==> config.mk <==
export PLATFORM = ihp-sg13g2
export DESIGN_NAME = led_status_sequencer
export DESIGN_NICKNAME = d
export VERILOG_FILES = /design/src/rtl/led_status_sequencer.sv
export SDC_FILE = /design/constraint.sdc
export NUM_CORES = 1
export LEC_CHECK = 0
export ABC_AREA = 1
export BUFFER_PORTS_ARGS = -buffer_cell sg13g2_buf_2
export CAP_MARGIN = 10
export CORE_AREA = 35 35 120 123
export DETAILED_ROUTE_END_ITERATION = 10
export DIE_AREA = 0 0 155 158
export PLACE_DENSITY = 0.8
export SKIP_CTS_REPAIR_TIMING = 1
export SYNTH_ARGS = -nofsm -noshare
export SYNTH_HDL_FRONTEND = slang
export SYNTH_SLANG_ARGS = --single-unit
==> constraint.sdc <==
create_clock -name clk -period 1.7 [get_ports clk]
set_clock_uncertainty 0.2 [all_clocks]
set_input_delay 0.085 -clock clk [delete_from_list [all_inputs] [get_ports clk]]
set_output_delay 0.085 -clock clk [all_outputs]
set_load 0.02 [all_outputs]
==> src/rtl/led_status_sequencer.sv <==
// Turns receiver level strobes and the fault flag into active-high LED requests:
// boot chase, idle heartbeat, strength bar graph, signal-lost blink and fault blink.
module led_status_sequencer #(
    parameter int CLK_FREQ           = 12000000,
    parameter int TICK_HZ            = 100,
    parameter int LEVEL_W            = 4,
    parameter int BOOT_STEPS         = 8,
    parameter int HB_PERIOD_TICKS    = 100,
    parameter int HB_ON_TICKS        = 10,
    parameter int LOST_TIMEOUT_TICKS = 50,
    parameter int LOST_HOLD_TICKS    = 100,
    parameter int BLINK_TICKS        = 25
) (
    input  logic               clk,
    input  logic               rst,
    input  logic               level_valid_i,
    input  logic [LEVEL_W-1:0] level_i,
    input  logic               fault_i,
    output logic [3:0]         led_o,
    output logic               led0_r_o,
    output logic               led0_g_o,
    output logic               led0_b_o
);

    localparam int TICK_DIV = CLK_FREQ / TICK_HZ;
    localparam int PRESC_W  = $clog2(TICK_DIV);
    localparam int MAX_AB   = (BOOT_STEPS > HB_PERIOD_TICKS) ? BOOT_STEPS : HB_PERIOD_TICKS;
    localparam int MAX_CD   = (LOST_TIMEOUT_TICKS > LOST_HOLD_TICKS) ? LOST_TIMEOUT_TICKS : LOST_HOLD_TICKS;
    localparam int TCNT_MAX = (MAX_AB > MAX_CD) ? MAX_AB : MAX_CD;
    localparam int TCNT_RAW = $clog2(TCNT_MAX + 1);
    // At least two bits so the boot chase can index its four positions.
    localparam int TCNT_W   = (TCNT_RAW < 2) ? 2 : TCNT_RAW;
    localparam int BLINK_W  = (BLINK_TICKS > 1) ? $clog2(BLINK_TICKS) : 1;

    typedef enum logic [2:0] {
        ST_BOOT,
        ST_IDLE,
        ST_TRACK,
        ST_LOST,
        ST_FAULT
    } state_t;

    logic [PRESC_W-1:0] presc_reg;
    logic               tick;
    logic [BLINK_W-1:0] blink_cnt_reg;
    logic               blink_reg;
    state_t             state_reg;
    logic [TCNT_W-1:0]  tcnt_reg;
    logic [3:0]         bars_reg;
    logic [3:0]         led_reg;
    logic               r_reg;
    logic               g_reg;
    logic               b_reg;
    logic [3:0]         therm;
    logic [2:0]         bar_count;
    logic               level_nz;

    assign tick      = (presc_reg == PRESC_W'(TICK_DIV - 1));
    assign level_nz  = |level_i;
    assign bar_count = {1'b0, level_i[LEVEL_W-1 -: 2]} + 3'd1;

    // Thermometer code: LED gi lit when the bar count exceeds gi.
    generate
        for (genvar gi = 0; gi < 4; gi++) begin : g_therm
            assign therm[gi] = (bar_count > 3'(gi));
        end
    endgenerate

    always_ff @(posedge clk or posedge rst) begin
        if (rst) begin
            presc_reg <= '0;
        end else if (tick) begin
            presc_reg <= '0;
        end else begin
            presc_reg <= presc_reg + PRESC_W'(1);
        end
    end

    always_ff @(posedge clk or posedge rst) begin
        if (rst) begin
            blink_cnt_reg <= '0;
            blink_reg     <= 1'b0;
        end else if (tick) begin
            if (blink_cnt_reg == BLINK_W'(BLINK_TICKS - 1)) begin
                blink_cnt_reg <= '0;
                blink_reg     <= ~blink_reg;
            end else begin
                blink_cnt_reg <= blink_cnt_reg + BLINK_W'(1);
            end
        end
    end

    always_ff @(posedge clk or posedge rst) begin
        if (rst) begin
            state_reg <= ST_BOOT;
            tcnt_reg  <= '0;
            bars_reg  <= '0;
            led_reg   <= '0;
            r_reg     <= 1'b0;
            g_reg     <= 1'b0;
            b_reg     <= 1'b0;
        end else begin
            // Decode uses pre-update values, so outputs trail state by one cycle.
            led_reg <= '0;
            r_reg   <= 1'b0;
            g_reg   <= 1'b0;
            b_reg   <= 1'b0;
            case (state_reg)
                ST_BOOT: begin
                    led_reg <= 4'b0001 << tcnt_reg[1:0];
                    b_reg   <= 1'b1;
                end
                ST_IDLE: begin
                    g_reg <= (tcnt_reg < TCNT_W'(HB_ON_TICKS));
                end
                ST_TRACK: begin
                    led_reg <= bars_reg;
                    g_reg   <= 1'b1;
                    r_reg   <= (bars_reg != 4'b1111);
                end
                ST_LOST: begin
                    led_reg <= bars_reg & {4{blink_reg}};
                    r_reg   <= blink_reg;
                end
                ST_FAULT: begin
                    r_reg <= blink_reg;
                end
                default: ;
            endcase

            if (fault_i) begin
                if (state_reg != ST_FAULT) begin
                    state_reg <= ST_FAULT;
                    tcnt_reg  <= '0;
                end else if (tick) begin
                    tcnt_reg <= tcnt_reg + TCNT_W'(1);
                end
            end else begin
                case (state_reg)
                    ST_BOOT: begin
                        if (tick) begin
                            if (tcnt_reg == TCNT_W'(BOOT_STEPS - 1)) begin
                                state_reg <= ST_IDLE;
                                tcnt_reg  <= '0;
                                bars_reg  <= '0;
                            end else begin
                                tcnt_reg <= tcnt_reg + TCNT_W'(1);
                            end
                        end
                    end
                    ST_IDLE: begin
                        if (level_valid_i && level_nz) begin
                            state_reg <= ST_TRACK;
                            bars_reg  <= therm;
                            tcnt_reg  <= '0;
                        end else if (tick) begin
                            if (tcnt_reg == TCNT_W'(HB_PERIOD_TICKS - 1)) begin
                                tcnt_reg <= '0;
                            end else begin
                                tcnt_reg <= tcnt_reg + TCNT_W'(1);
                            end
                        end
                    end
                    ST_TRACK: begin
                        if (level_valid_i) begin
                            tcnt_reg <= '0;
                            if (level_nz) begin
                                bars_reg <= therm;
                            end else begin
                                state_reg <= ST_IDLE;
                                bars_reg  <= '0;
                            end
                        end else if (tick) begin
                            if (tcnt_reg == TCNT_W'(LOST_TIMEOUT_TICKS - 1)) begin
                                state_reg <= ST_LOST;
                                tcnt_reg  <= '0;
                            end else begin
                                tcnt_reg <= tcnt_reg + TCNT_W'(1);
                            end
                        end
                    end
                    ST_LOST: begin
                        if (level_valid_i) begin
                            tcnt_reg <= '0;
                            if (level_nz) begin
                                state_reg <= ST_TRACK;
                                bars_reg  <= therm;
                            end else begin
                                state_reg <= ST_IDLE;
                                bars_reg  <= '0;
                            end
                        end else if (tick) begin
                            if (tcnt_reg == TCNT_W'(LOST_HOLD_TICKS - 1)) begin
                                state_reg <= ST_IDLE;
                                tcnt_reg  <= '0;
                                bars_reg  <= '0;
                            end else begin
                                tcnt_reg <= tcnt_reg + TCNT_W'(1);
                            end
                        end
                    end
                    ST_FAULT: begin
                        state_reg <= ST_IDLE;
                        tcnt_reg  <= '0;
                        bars_reg  <= '0;
                    end
                    default: begin
                        state_reg <= ST_BOOT;
                        tcnt_reg  <= '0;
                        bars_reg  <= '0;
                    end
                endcase
            end
        end
    end

    assign led_o    = led_reg;
    assign led0_r_o = r_reg;
    assign led0_g_o = g_reg;
    assign led0_b_o = b_reg;

endmodule

# Yosys cells after proc, flatten, opt, wreduce, memory -nomap -nowiden
# Cells that the tools add are included.
[op_classes] addsub=4 order_cmp=5 eq_ne=27 shift=1 n_mux=42 bitwise=3 reduce_logical=8
[ops] cell="two-way mux 7 bit" count=12
[ops] cell="two-way mux 3 bit" count=12
[ops] cell="two-way mux 4 bit" count=8
[ops] cell="one-hot mux 7 bit (4 select lines)" count=1
[ops] cell="!= test 4 bit, second input constant" count=6
[ops] cell="!= test 3 bit, second input constant" count=6
[ops] cell="adder 17 x 1 -> 17 bit, second input constant" count=1
[ops] cell="== test 17 bit, second input constant" count=1
[ops] cell="two-way mux 17 bit" count=1
[ops] cell="one-hot mux 4 bit (4 select lines)" count=1
[ops] cell="one-hot mux 3 bit (5 select lines)" count=1
[ops] cell="one-hot mux 4 bit (3 select lines)" count=1
[ops] cell="AND reduction 9 bit" count=1
[ops] cell="!= test 2 bit, second input constant" count=4
[ops] cell="adder 7 x 1 -> 7 bit, second input constant" count=1
[ops] cell="== test 7 x 3 -> 1 bit, second input constant" count=1
[ops] cell="== test 7 x 6 -> 1 bit, second input constant" count=1
[ops] cell="== test 7 bit, second input constant" count=1
[ops] cell="< comparator 7 x 4 -> 1 bit, second input constant" count=1
[ops] cell="AND reduction 7 bit" count=1
[ops] cell="== test 3 x 2 -> 1 bit, second input constant" count=2
[ops] cell="> comparator 3 x 1 -> 1 bit, second input constant" count=2
[ops] cell="> comparator 3 x 2 -> 1 bit, second input constant" count=2
[ops] cell="adder 5 x 1 -> 5 bit, second input constant" count=1
[ops] cell="19 further kinds" count=21
[totals] register_bits=44 in_bits=8 out_inout_bits=7

# Longest topological paths before layout
# Gate-level depths: netlist of the first run.
[logic_depth] ltp_word=6 ltp_mapped=13

# Least setup slack after synthesis of the first run
# OpenSTA, ideal clock, no wires.
[synth_timing] path_kind="flip-flop to flip-flop" start="reg presc_reg[0]" end="reg bars_reg[1]" arrival_time_ns=1.159 t_required_ns=1.373 path_slack_ns=0.215 path_stages_with_launch=11 cell_sequence="dfrbpq_1 -> nand3_1 -> nor3_2 -> inv_1 -> nor2b_2 -> nand2_2 -> o21ai_1 -> nand3_1 -> inv_2 -> nand3_1 -> o21ai_1"
[synth_via] elab_chain_cells=3 elab_cells_between_ends=4
[synth_lines] item="from (decl)" line="43" text="logic [PRESC_W-1:0] presc_reg;"
[synth_lines] item="from (signal assigned)" line="75" text="presc_reg <= presc_reg + PRESC_W'(1);"
[synth_lines] item="== test 17 bit (*)" line="58" text="assign tick = (presc_reg == PRESC_W'(TICK_DIV - 1));"
[synth_lines] item="!= test 3 bit (no source line) or != test 2 bit (tied branches)"
[synth_lines] item="AND reduction 7 bit (no source line) (*)"
[synth_lines] item="to (signal assigned)" line="154" text="bars_reg <= therm;"
[synth_lines] item="to (signal assigned)" line="168" text="bars_reg <= therm;"
[synth_lines] item="to (signal assigned)" line="187" text="bars_reg <= therm;"
[synth_lines] item="to (decl)" line="49" text="logic [3:0] bars_reg;"
# Mark *: on every way between the ends. The rest lies on a longest branch, timed or not.
# A chain may end at the register's enable or synchronous reset.

# Worst setup path after layout of the first run
[layout_timing] start="reg presc_reg[3]" end="reg presc_reg[14]"
[layout_via] elab_chain_cells=2 elab_cells_between_ends=3
[layout_lines] item="adder 17 x 1 -> 17 bit or == test 17 bit (tied branches)" line="75, 58"
[layout_lines] item="two-way mux 17 bit (*)" line="72" text="end else if (tick) begin"
# Marks and branches as above.

==> metrics.md, run 1 <==
| Metric | Value |
|---|---|
| Xor and xnor area share after synthesis | `3.80%` |
| Worst Setup Path Type | `reg2reg` |
| Non-Filler Instances | `372` |
| Hold crit path type | `in2reg` |
| Tapcell count | `0` |
| DP Cell Count | `329` |
| # rows | `22` |
| Mapped Nets | `302` |
| Slew @ Worst Pin | `0.249 ns` |
| Total vias in the final route | `2147` |
| Critical Path Sink Type | `flip-flop` |
| Clk buf depth | `2` |
| Routed Antenna Nets | `0` |
| Synth cell types | `23` |
| Vias in the first global route | `1984` |
| Metal3 wire len | `3020 microns` |
| Die area | `24500 sq um` |
| Critical path's top delay family | `simple AND/OR/NAND/NOR gates` |
| Max FO, Critical Path | `5` |
| Num CTS Buffers | `9` |
| Sequential share of the synthesized area | `51.3%` |
| Fin crit period | `1.67 ns` |
| Num ports | `15` |
| Top post-synthesis cells by count | `inv_1, nand2_1, dfrbpq_1` |
| CP Launch Type | `flip-flop` |
| GR Util Metal3 | `6.28%` |
| Final setup violation count | `0` |
| Global-route wire length before repair | `10900 microns` |
| Sw frac | `23.3%` |
| Max Slew Vio Count | `0` |
| Setup TNS | `0 ns` |
| Drt pass-1 iters | `4` |
| Initial core utilization | `59.5%` |
| Simple-Gate Fraction of Synth Area | `26.8%` |
| Area growth syn-to-layout | `18.0%` |
| Period utilization | `98.2%` |
| Routability cong. | `0.471` |
| Final Util | `70.2%` |
| Initial antenna violation count | `0` |
| Slowest cell on crit path | `nand4_1` |
| N_diodes | `0` |
| Die H | `158 microns` |
| Iteration-0 DRC count of the detailed router | `133` |
| IO buf count | `14` |
| Comb power frac | `18.6%` |
| Slowest stage delay, CP | `0.25 ns` |
| Max transition margin | `90.1%` |
| Ranking of synthesized cells by area | `dfrbpq_1, nand2_1, inv_1, o21ai_1, nor2_1` |
| Hpwl dp | `5500 microns` |
| GRT Total Usage | `3.78%` |
| Routed wire length | `7670 microns` |
| P_int | `1.94 mW` |
| Max-fanout violation count | `0` |
| Average wire per standard cell | `20.6 microns` |
| Crit. path cell count | `9` |
| Clock power share | `17.0%` |
| Core Region | `7070 sq um` |
| GRT Max-Usage Layer | `Metal2` |
| Buf/Inv on CP | `1` |
| Seq pwr share | `64.5%` |
| Synth top area share | `51.3%` |
| Mean post-synth cell area | `14.3 sq um` |
| FF-to-FF path depth | `9` |
| Compound-gate portion of the synthesized area | `10.7%` |
| Clk Latency, worst-skew pair | `0.23 ns` |
| Die width | `155 microns` |
| Via/cell ratio | `5.77` |
| Syn. warnings | `1` |
| Multiplexer share of the synthesized area | `0%` |
| Status | `complete, no violations` |
| Post-synth top flop | `dfrbpq_1` |
| Root Buffer Master | `buf_4` |
| Fmax | `0.599 GHz` |
| Cells after Synth | `294` |
| Worst Path Arrival | `1.58 ns` |
| Peak supply drop | `2600 uV` |
| CP dominant cell by count | `nor3_2` |
| Gr ovfl total | `0` |
| RSZ-0062 raised after global routing | `true` |
| Nets@finish | `378` |
| WL Metal4 | `266 microns` |
| Clock H-tree levels | `3` |
| Metal2 Usage GRT | `9.16%` |
| Count leader, synth | `inv_1` |
| Largest register FFs | `17` |
| Hold depth | `5` |
| Layout cell share with drive strength beyond 1 | `13.7%` |
| CTS tree | `done` |
| Pwr per Cell Area | `511 nW/um^2` |
| GRT Metal4 Usage | `0%` |
| PnR Total Power | `2.53 mW` |
| Largest net degree at the start of global routing | `9` |
| Flops & latches, synth | `44` |
| Hold Fails Final Rpt | `0` |
| Largest family of logic cells by synthesized area | `simple AND/OR/NAND/NOR gates` |
| Yosys top cell by area | `dfrbpq_1` |
| Max_cap viols | `0` |
| Area of the mapped netlist | `4200 sq um` |
| Worst EP required | `1.61 ns` |
| Clk slew on worst S/H paths | `0.04 ns` |
| Switching Power | `0.591 mW` |
| Critical path cell sequence | `inv_1, nor3_2, nand4_1, nor3_2, nand3_1, nor3_2, nand3_1, nand2_1, nor2_1` |
| DRT Metal2 WL | `4380 microns` |
| Clock net sink count | `44` |
| Static leakage | `157 nW` |
| Drc violations | `0` |
final cells by class:
| cell class | count | area (sq um) |
|---|---|---|
| sequential | 44 | 2160 |
| fill | 334 | 2100 |
| multi-input combinational | 194 | 1790 |
| timing repair buffer | 67 | 557 |
| inverter | 54 | 298 |
| clock buffer | 9 | 131 |
| clock inverter | 4 | 21.8 |
cell families after synthesis:
logic type	Yosys count
DFF	44
xor gates and xnor gates	11
AOI/OAI and AO/OA	48
and+or+nand+nor	135
buffers and inverters	56
power by group through the flow:
stage | Clock, mW | Sequential, mW | Combinational (mW)
2_1_floorplan | 0 | 1.66 | 0.286
3_3_place_gp | 0 | 1.64 | 0.449
3_5_place_dp | 0 | 1.64 | 0.457
4_1_cts | 0.433 | 1.63 | 0.459
5_1_grt | 0.474 | 1.64 | 0.527
6_report | 0.431 | 1.63 | 0.470
worst register-to-register path: cells and delay by family (launching register included):
kind | cells | stage delay, ns
buf+inv | 1 | 0.06
flops | 1 | 0.20
simple gates | 8 | 1.10
layer usage:
layer | share of wire [%] | up-vias
Metal1 | - | 1140
Metal2 | 57 | 952
Metal3 | 39 | 55
Metal4 | 3.5 | 0
Metal5 | 0 | -
cells in the final DEF, fill, tap and decap left out, types with 8 or more instances in the layout:
cell      instances
inv_1            56
nand4_1           8
buf_2            19
o21ai_1          28
a21oi_1          16
buf_4             9
buf_1            44
xnor2_1           9
nand3_1          20
nor2_1           32
nor3_1           11
dfrbpq_1         40
nand2_1          44
path summary, 6_finish.rpt:
path / slack (ns) / startpoint / to
worst max-delay path: 0.03 / presc_reg[3]$_DFF_PP0_ / presc_reg[14]$_DFF_PP0_
worst min-delay path: 0.04 / level_valid_i / bars_reg[1]$_DFFE_PP0P_
worst max register to register: 0.03 / presc_reg[3]$_DFF_PP0_ / presc_reg[14]$_DFF_PP0_
worst min register to register: 0.09 / presc_reg[2]$_DFF_PP0_ / presc_reg[2]$_DFF_PP0_
max in group asynchronous: 0.50 / rst / presc_reg[13]$_DFF_PP0_
min in group asynchronous: 0.34 / rst / led_o[1]$_DFF_PP0_
per-stage QoR:
stage	setup WS [ns]	hold WS, ns	instance area, sq um
final	0.0306	0.0379	4960
after global routing	-0.0835	0.0172	4960
after CTS	-0.0402	-0.217	4640
after detailed placement	-0.00830	0.0264	4490
after global placement	0.0355	0.0265	4490
after floorplan	0.215	-0.0321	4200
(Power assumes the default switching activity.)
==> run 2, diff against run 1 <==
CORE_AREA = 20 20 105 108   (was 35 35 120 123)
CTS_CLUSTER_DIAMETER = 30   (was not set)
DIE_AREA = 0 0 125 128   (was 0 0 155 158)
==> run 2 against run 1 <==
Worst setup slack got worse by 0.024 ns. Global-route usage up 2.3 points. Wire length shrank 7.1%. Critical path type unchanged. Critical endpoint is now presc_reg[15]$_DFF_PP0_. Highest routed layer unchanged.
==> metrics.md, run 2 (synthesis results as in run 1) <==
| Metric | Value |
|---|---|
| Routability cong. | `0.479` |
| P_int | `1.94 mW` |
| Final setup violation count | `0` |
| Pwr per Cell Area | `521 nW/um^2` |
| Die width | `125 microns` |
| Clock power share | `16.9%` |
| Comb power frac | `18.8%` |
| Hold_ws | `0.00321 ns` |
| Clk Latency, worst-skew pair | `0.23 ns` |
| CP Launch Type | `flip-flop` |
| Num ports | `15` |
| Period utilization | `99.6%` |
| Setup TNS | `0 ns` |
| Average wire per standard cell | `19.7 microns` |
| Max transition margin | `90.5%` |
| Drt pass-1 iters | `4` |
| Nets@finish | `367` |
| Gr ovfl total | `0` |
| Max Used Layer | `Metal4` |
| Switching Power | `0.591 mW` |
| Status | `complete, no violations` |
| N_diodes | `0` |
| Non-Filler Instances | `361` |
| Metal3 wire len | `2860 microns` |
| Clk buf depth | `2` |
| Global-route wire length before repair | `11100 microns` |
| Root Buffer Master | `buf_4` |
| Vias in the first global route | `2013` |
| Iteration-0 DRC count of the detailed router | `98` |
| Worst Setup Path Type | `reg2reg` |
| Hpwl dp | `5130 microns` |
| Total vias in the final route | `2110` |
| CTS tree | `done` |
| IO buf count | `14` |
| DRT Metal2 WL | `3900 microns` |
| Seq pwr share | `64.3%` |
| Static leakage | `158 nW` |
| Most frequent cells in the layout | `inv_1, nand2_1, dfrbpq_1` |
| Worst EP required | `1.61 ns` |
| Max_cap viols | `0` |
| Die area | `16000 sq um` |
| Slew @ Worst Pin | `0.237 ns` |
| Largest register FFs | `17` |
| Max-fanout violation count | `0` |
| Largest net degree at the start of global routing | `9` |
| Routed Antenna Nets | `0` |
| Num CTS Buffers | `9` |
| Area growth syn-to-layout | `15.9%` |
| DP Cell Count | `333` |
| Most common cell after layout, fill and taps aside | `inv_1` |
| Initial core utilization | `59.8%` |
| Core Region | `7030 sq um` |
| Max Slew Vio Count | `0` |
| Clock net sink count | `44` |
| Pre-CTS setup slack | `0.0227 ns` |
| # rows | `22` |
| GRT Total Usage | `6.05%` |
| WL Metal4 | `373 microns` |
| Critical Path Sink Type | `flip-flop` |
| Worst Path Arrival | `1.60 ns` |
| Drc violations | `0` |
| Max FO, Critical Path | `4` |
| Clock H-tree levels | `3` |
| FF-to-FF path depth | `9` |
| Hold crit path type | `in2async` |
| Routed wire length | `7130 microns` |
| Clk slew on worst S/H paths | `0.05 ns` |
| Fmax | `0.591 GHz` |
| Die H | `128 microns` |
| Layout cell share with drive strength beyond 1 | `13.6%` |
| Worst setup margin | `0.00690 ns` |
| Peak supply drop | `5580 uV` |
| Tapcell count | `0` |
| Initial antenna violation count | `0` |
| Sw frac | `23.3%` |
| Via/cell ratio | `5.84` |
| Hold Fails Final Rpt | `0` |
| Fin crit period | `1.69 ns` |
==> run 2: cell count changes in the layout (fill, tap and decap cells not counted), sizes merged <==
cell,before,now
dlygate4sd3,4,3
buf,72,62
==> run 2: path summary, 6_finish.rpt <==
check | start | end | slack (ns)
max reg2reg | presc_reg[0]$_DFF_PP0_ | presc_reg[15]$_DFF_PP0_ | 0.007
min | rst | presc_reg[1]$_DFF_PP0_ | 0.003
min reg2reg | presc_reg[1]$_DFF_PP0_ | presc_reg[1]$_DFF_PP0_ | 0.08
max in group asynchronous | rst | blink_reg$_DFFE_PP0P_ | 0.88
min in group clk | level_valid_i | bars_reg[1]$_DFFE_PP0P_ | 0.01
max | presc_reg[0]$_DFF_PP0_ | presc_reg[15]$_DFF_PP0_ | 0.007
==> run 2: final cells by class <==
cell class,instances,area (sq um)
clock buffers,9,131
clock inverters,4,21.8
flip-flops and latches,44,2160
fillers,342,2150
multi-input cells,194,1790
inverters,54,298
repair buffers,56,466
==> run 2: power by group through the flow <==
stage | registers [mW] | clock network [mW] | logic, mW
2_1_floorplan | 1.66 | 0 | 0.286
3_3_place_gp | 1.64 | 0 | 0.449
3_5_place_dp | 1.65 | 0 | 0.457
4_1_cts | 1.63 | 0.437 | 0.461
5_1_grt | 1.64 | 0.472 | 0.536
6_report | 1.63 | 0.429 | 0.477
==> run 2: worst max-delay path, cell delays in order (launching register included) <==
cell      delay [ns]
dfrbpq_2        0.20
nand3_1         0.11
nor3_2          0.14
buf_2           0.12
nand4_1         0.15
nor3_2          0.16
nand4_1         0.23
nor3_1          0.14
nor2_1          0.06
nor2_1          0.05
==> run 2: metrics by stage <==
step	cell area, sq um	utilization [%]	power (mW)
6_report	4870	69.3	2.54
5_1_grt	4870	69.3	2.64
4_1_cts	4670	66.4	2.53
3_5_place_dp	4510	64.3	2.10
3_3_place_gp	4510	64.3	2.09
2_1_floorplan	4200	-	1.95
==> run 2: routing by layer <==
metal	up-vias	global-route usage [%]
Metal2	914	15.7
Metal4	0	0
Metal3	75	9.36
Metal1	1121	-
Metal5	-	0
==> run 3, diff against run 2 <==
CAP_MARGIN = 5   (was 10)
CELL_PAD_IN_SITES_DETAIL_PLACEMENT = 1   (was not set)
CELL_PAD_IN_SITES_GLOBAL_PLACEMENT = 2   (was not set)
CORE_AREA = 20 20 125 128   (was 20 20 105 108)
DIE_AREA = 0 0 145 148   (was 0 0 125 128)
PLACE_DENSITY = not set   (was 0.8)
PLACE_DENSITY_LB_ADDON = 0.1   (was not set)
==> run 3 against run 2 <==
First-iteration DRC count up 12%. Worst hold slack better by 0.048 ns. Sequential cell count unchanged. Via count up 1.2%. Critical path depth up 3. Sequential power about the same. Power up 2.7%. Sequential share of layout area down 1.1 points. Critical endpoint is now bars_reg[3]$_DFFE_PP0P_. Highest routed layer unchanged.
==> metrics.md, run 3 (synthesis results as in run 1) <==
| Metric | Value |
|---|---|
| Status | `complete, no violations` |
| Tapcell count | `0` |
| Max Slew Vio Count | `0` |
| Period utilization | `97.5%` |
| Core Region | `10700 sq um` |
| Sw frac | `24.6%` |
| Worst Setup Path Type | `reg2reg` |
| Routed wire length | `8390 microns` |
| Clk slew on worst S/H paths | `0.04 ns` |
| Average wire per standard cell | `22.5 microns` |
| Total vias in the final route | `2136` |
| Metal3 wire len | `3900 microns` |
| IO buf count | `14` |
| Peak supply drop | `7020 uV` |
| Critical path cell sequence | `nand3_1, nor3_2, inv_1, nor2b_2, nand2_2, buf_2, a21oi_2, nand3_1, buf_2, nor2_2, nand2_1, o21ai_1` |
| Clock net sink count | `44` |
| Final Util | `46.8%` |
| Final setup violation count | `0` |
| Max transition margin | `89.3%` |
| Most frequent cells in the layout | `inv_1, nand2_1, buf_1` |
| Clk buf depth | `2` |
| Nets@finish | `379` |
| Hold depth | `7` |
| Largest net degree at the start of global routing | `9` |
| Slew @ Worst Pin | `0.269 ns` |
| Global-route wire length before repair | `13000 microns` |
| Via/cell ratio | `5.73` |
| Fmax | `0.603 GHz` |
| Pwr per Cell Area | `522 nW/um^2` |
| CTS tree | `done` |
| N_diodes | `0` |
| Hold Fails Final Rpt | `0` |
| Routability cong. | `0.492` |
| Min-delay src | `level_i[1]` |
| DP Cell Count | `334` |
| Launch point of the worst reg-to-reg path | `presc_reg[0]$_DFF_PP0_` |
| Vias in the first global route | `2218` |
| Hpwl dp | `6170 microns` |
| Comb power frac | `20.7%` |
| Drt pass-1 iters | `4` |
| Hold crit path type | `in2reg` |
| Setup TNS | `0 ns` |
| Max FO, Critical Path | `5` |
| Initial antenna violation count | `0` |
| Seq pwr share | `62.0%` |
| Worst EP required | `1.61 ns` |
| Num CTS Buffers | `9` |
| Most common cell after layout, fill and taps aside | `inv_1` |
| Die area | `21500 sq um` |
| Layout cell share with drive strength beyond 1 | `13.9%` |
| Num ports | `15` |
| GRT Total Usage | `5.34%` |
| Reg2Reg Capture Point | `bars_reg[3]$_DFFE_PP0P_` |
| Root Buffer Master | `buf_4` |
| Reg2reg setup slack | `0.04 ns` |
| RSZ-0062 raised after global routing | `true` |
| Slowest stage delay, CP | `0.21 ns` |
| Worst Path Arrival | `1.56 ns` |
| Critical Path Sink Type | `flip-flop` |
| Hold Path Sink | `bars_reg[0]$_DFFE_PP0P_` |
| FF-to-FF path depth | `12` |
| Routed Antenna Nets | `0` |
| Buf/Inv on CP | `3` |
| Largest register FFs | `17` |
| # rows | `27` |
| Clock H-tree levels | `3` |
| Setup crit start | `presc_reg[0]$_DFF_PP0_` |
| CP Launch Type | `flip-flop` |
| Clk Latency, worst-skew pair | `0.25 ns` |
| Clock power share | `17.3%` |
| Drc violations | `0` |
| Slowest cell on crit path | `dfrbpq_2` |
| Gr ovfl total | `0` |
| Area growth syn-to-layout | `18.9%` |
| Max_cap viols | `0` |
| Static leakage | `338 nW` |
| Non-Filler Instances | `373` |
| Die width | `145 microns` |
| Iteration-0 DRC count of the detailed router | `110` |
| PnR Total Power | `2.61 mW` |
| Initial core utilization | `39.4%` |
| Switching Power | `0.641 mW` |
| DRT Metal2 WL | `4360 microns` |
| P_int | `1.96 mW` |
| Die H | `148 microns` |
| Critical path's top delay family | `simple AND/OR/NAND/NOR gates` |
| Max-fanout violation count | `0` |
| WL Metal4 | `126 microns` |
| Fin crit period | `1.66 ns` |
## run 3: cell types whose count changed in the layout (fill, tap and decap cells not counted), sizes merged
cell,before,now
buf,62,72
dlygate4sd3,3,5
## run 3: per-stage QoR
| stage | cell area (sq um) | hold WS (ns) | worst slack [ns] |
|---|---|---|---|
| floorplan | 4200 | -0.0321 | 0.215 |
| finish | 5000 | 0.0516 | 0.0422 |
| detailed placement | 4520 | 0.0356 | 0.0486 |
| global route | 5000 | 0.0769 | -0.112 |
| global placement | 4520 | 0.0396 | 0.100 |
| CTS | 4680 | -0.233 | 0.0337 |
## run 3: final cells by class
type,count,area (sq um)
clock inverters,4,21.8
clock buffers,9,131
flip-flops and latches,44,2160
repair buffers,68,590
fillers,785,5680
multi-input cells,194,1790
inverters,54,307
## run 3: worst max path at each step
stage / slack, ns / endpoint / cells after the start
after detailed placement: 0.05 / bars_reg[3]$_DFFE_PP0P_ / 11
final: 0.04 / bars_reg[3]$_DFFE_PP0P_ / 12
after floorplan: 0.21 / bars_reg[1]$_DFFE_PP0P_ / 10
after global routing: -0.11 / bars_reg[3]$_DFFE_PP0P_ / 12
after global placement: 0.10 / tcnt_reg[4]$_DFFE_PP0P_ / 10
after CTS: 0.03 / bars_reg[3]$_DFFE_PP0P_ / 11
## run 3: power by group through the flow
stage	logic, mW	clock network, mW	registers (mW)
4_1_cts	0.500	0.463	1.62
3_5_place_dp	0.497	0	1.64
2_1_floorplan	0.286	0	1.66
5_1_grt	0.606	0.517	1.62
3_3_place_gp	0.505	0	1.63
6_report	0.540	0.450	1.62
## run 3: routing by layer
| layer | vias to the layer above | share of wire (%) | global-route usage (%) |
|---|---|---|---|
| Metal5 | - | 0 | 0 |
| Metal4 | 0 | 1.5 | 0 |
| Metal3 | 27 | 47 | 9.27 |
| Metal2 | 968 | 52 | 12.4 |
| Metal1 | 1141 | - | - |
## run 3: tightest hold or removal path, delay by kind of cell
kind / cells / cell delay [ns]
AND/OR/NAND/NOR: 3 / 0.11
AO/OA/AOI/OAI: 2 / 0.14
buffers and inverters: 2 / 0.08
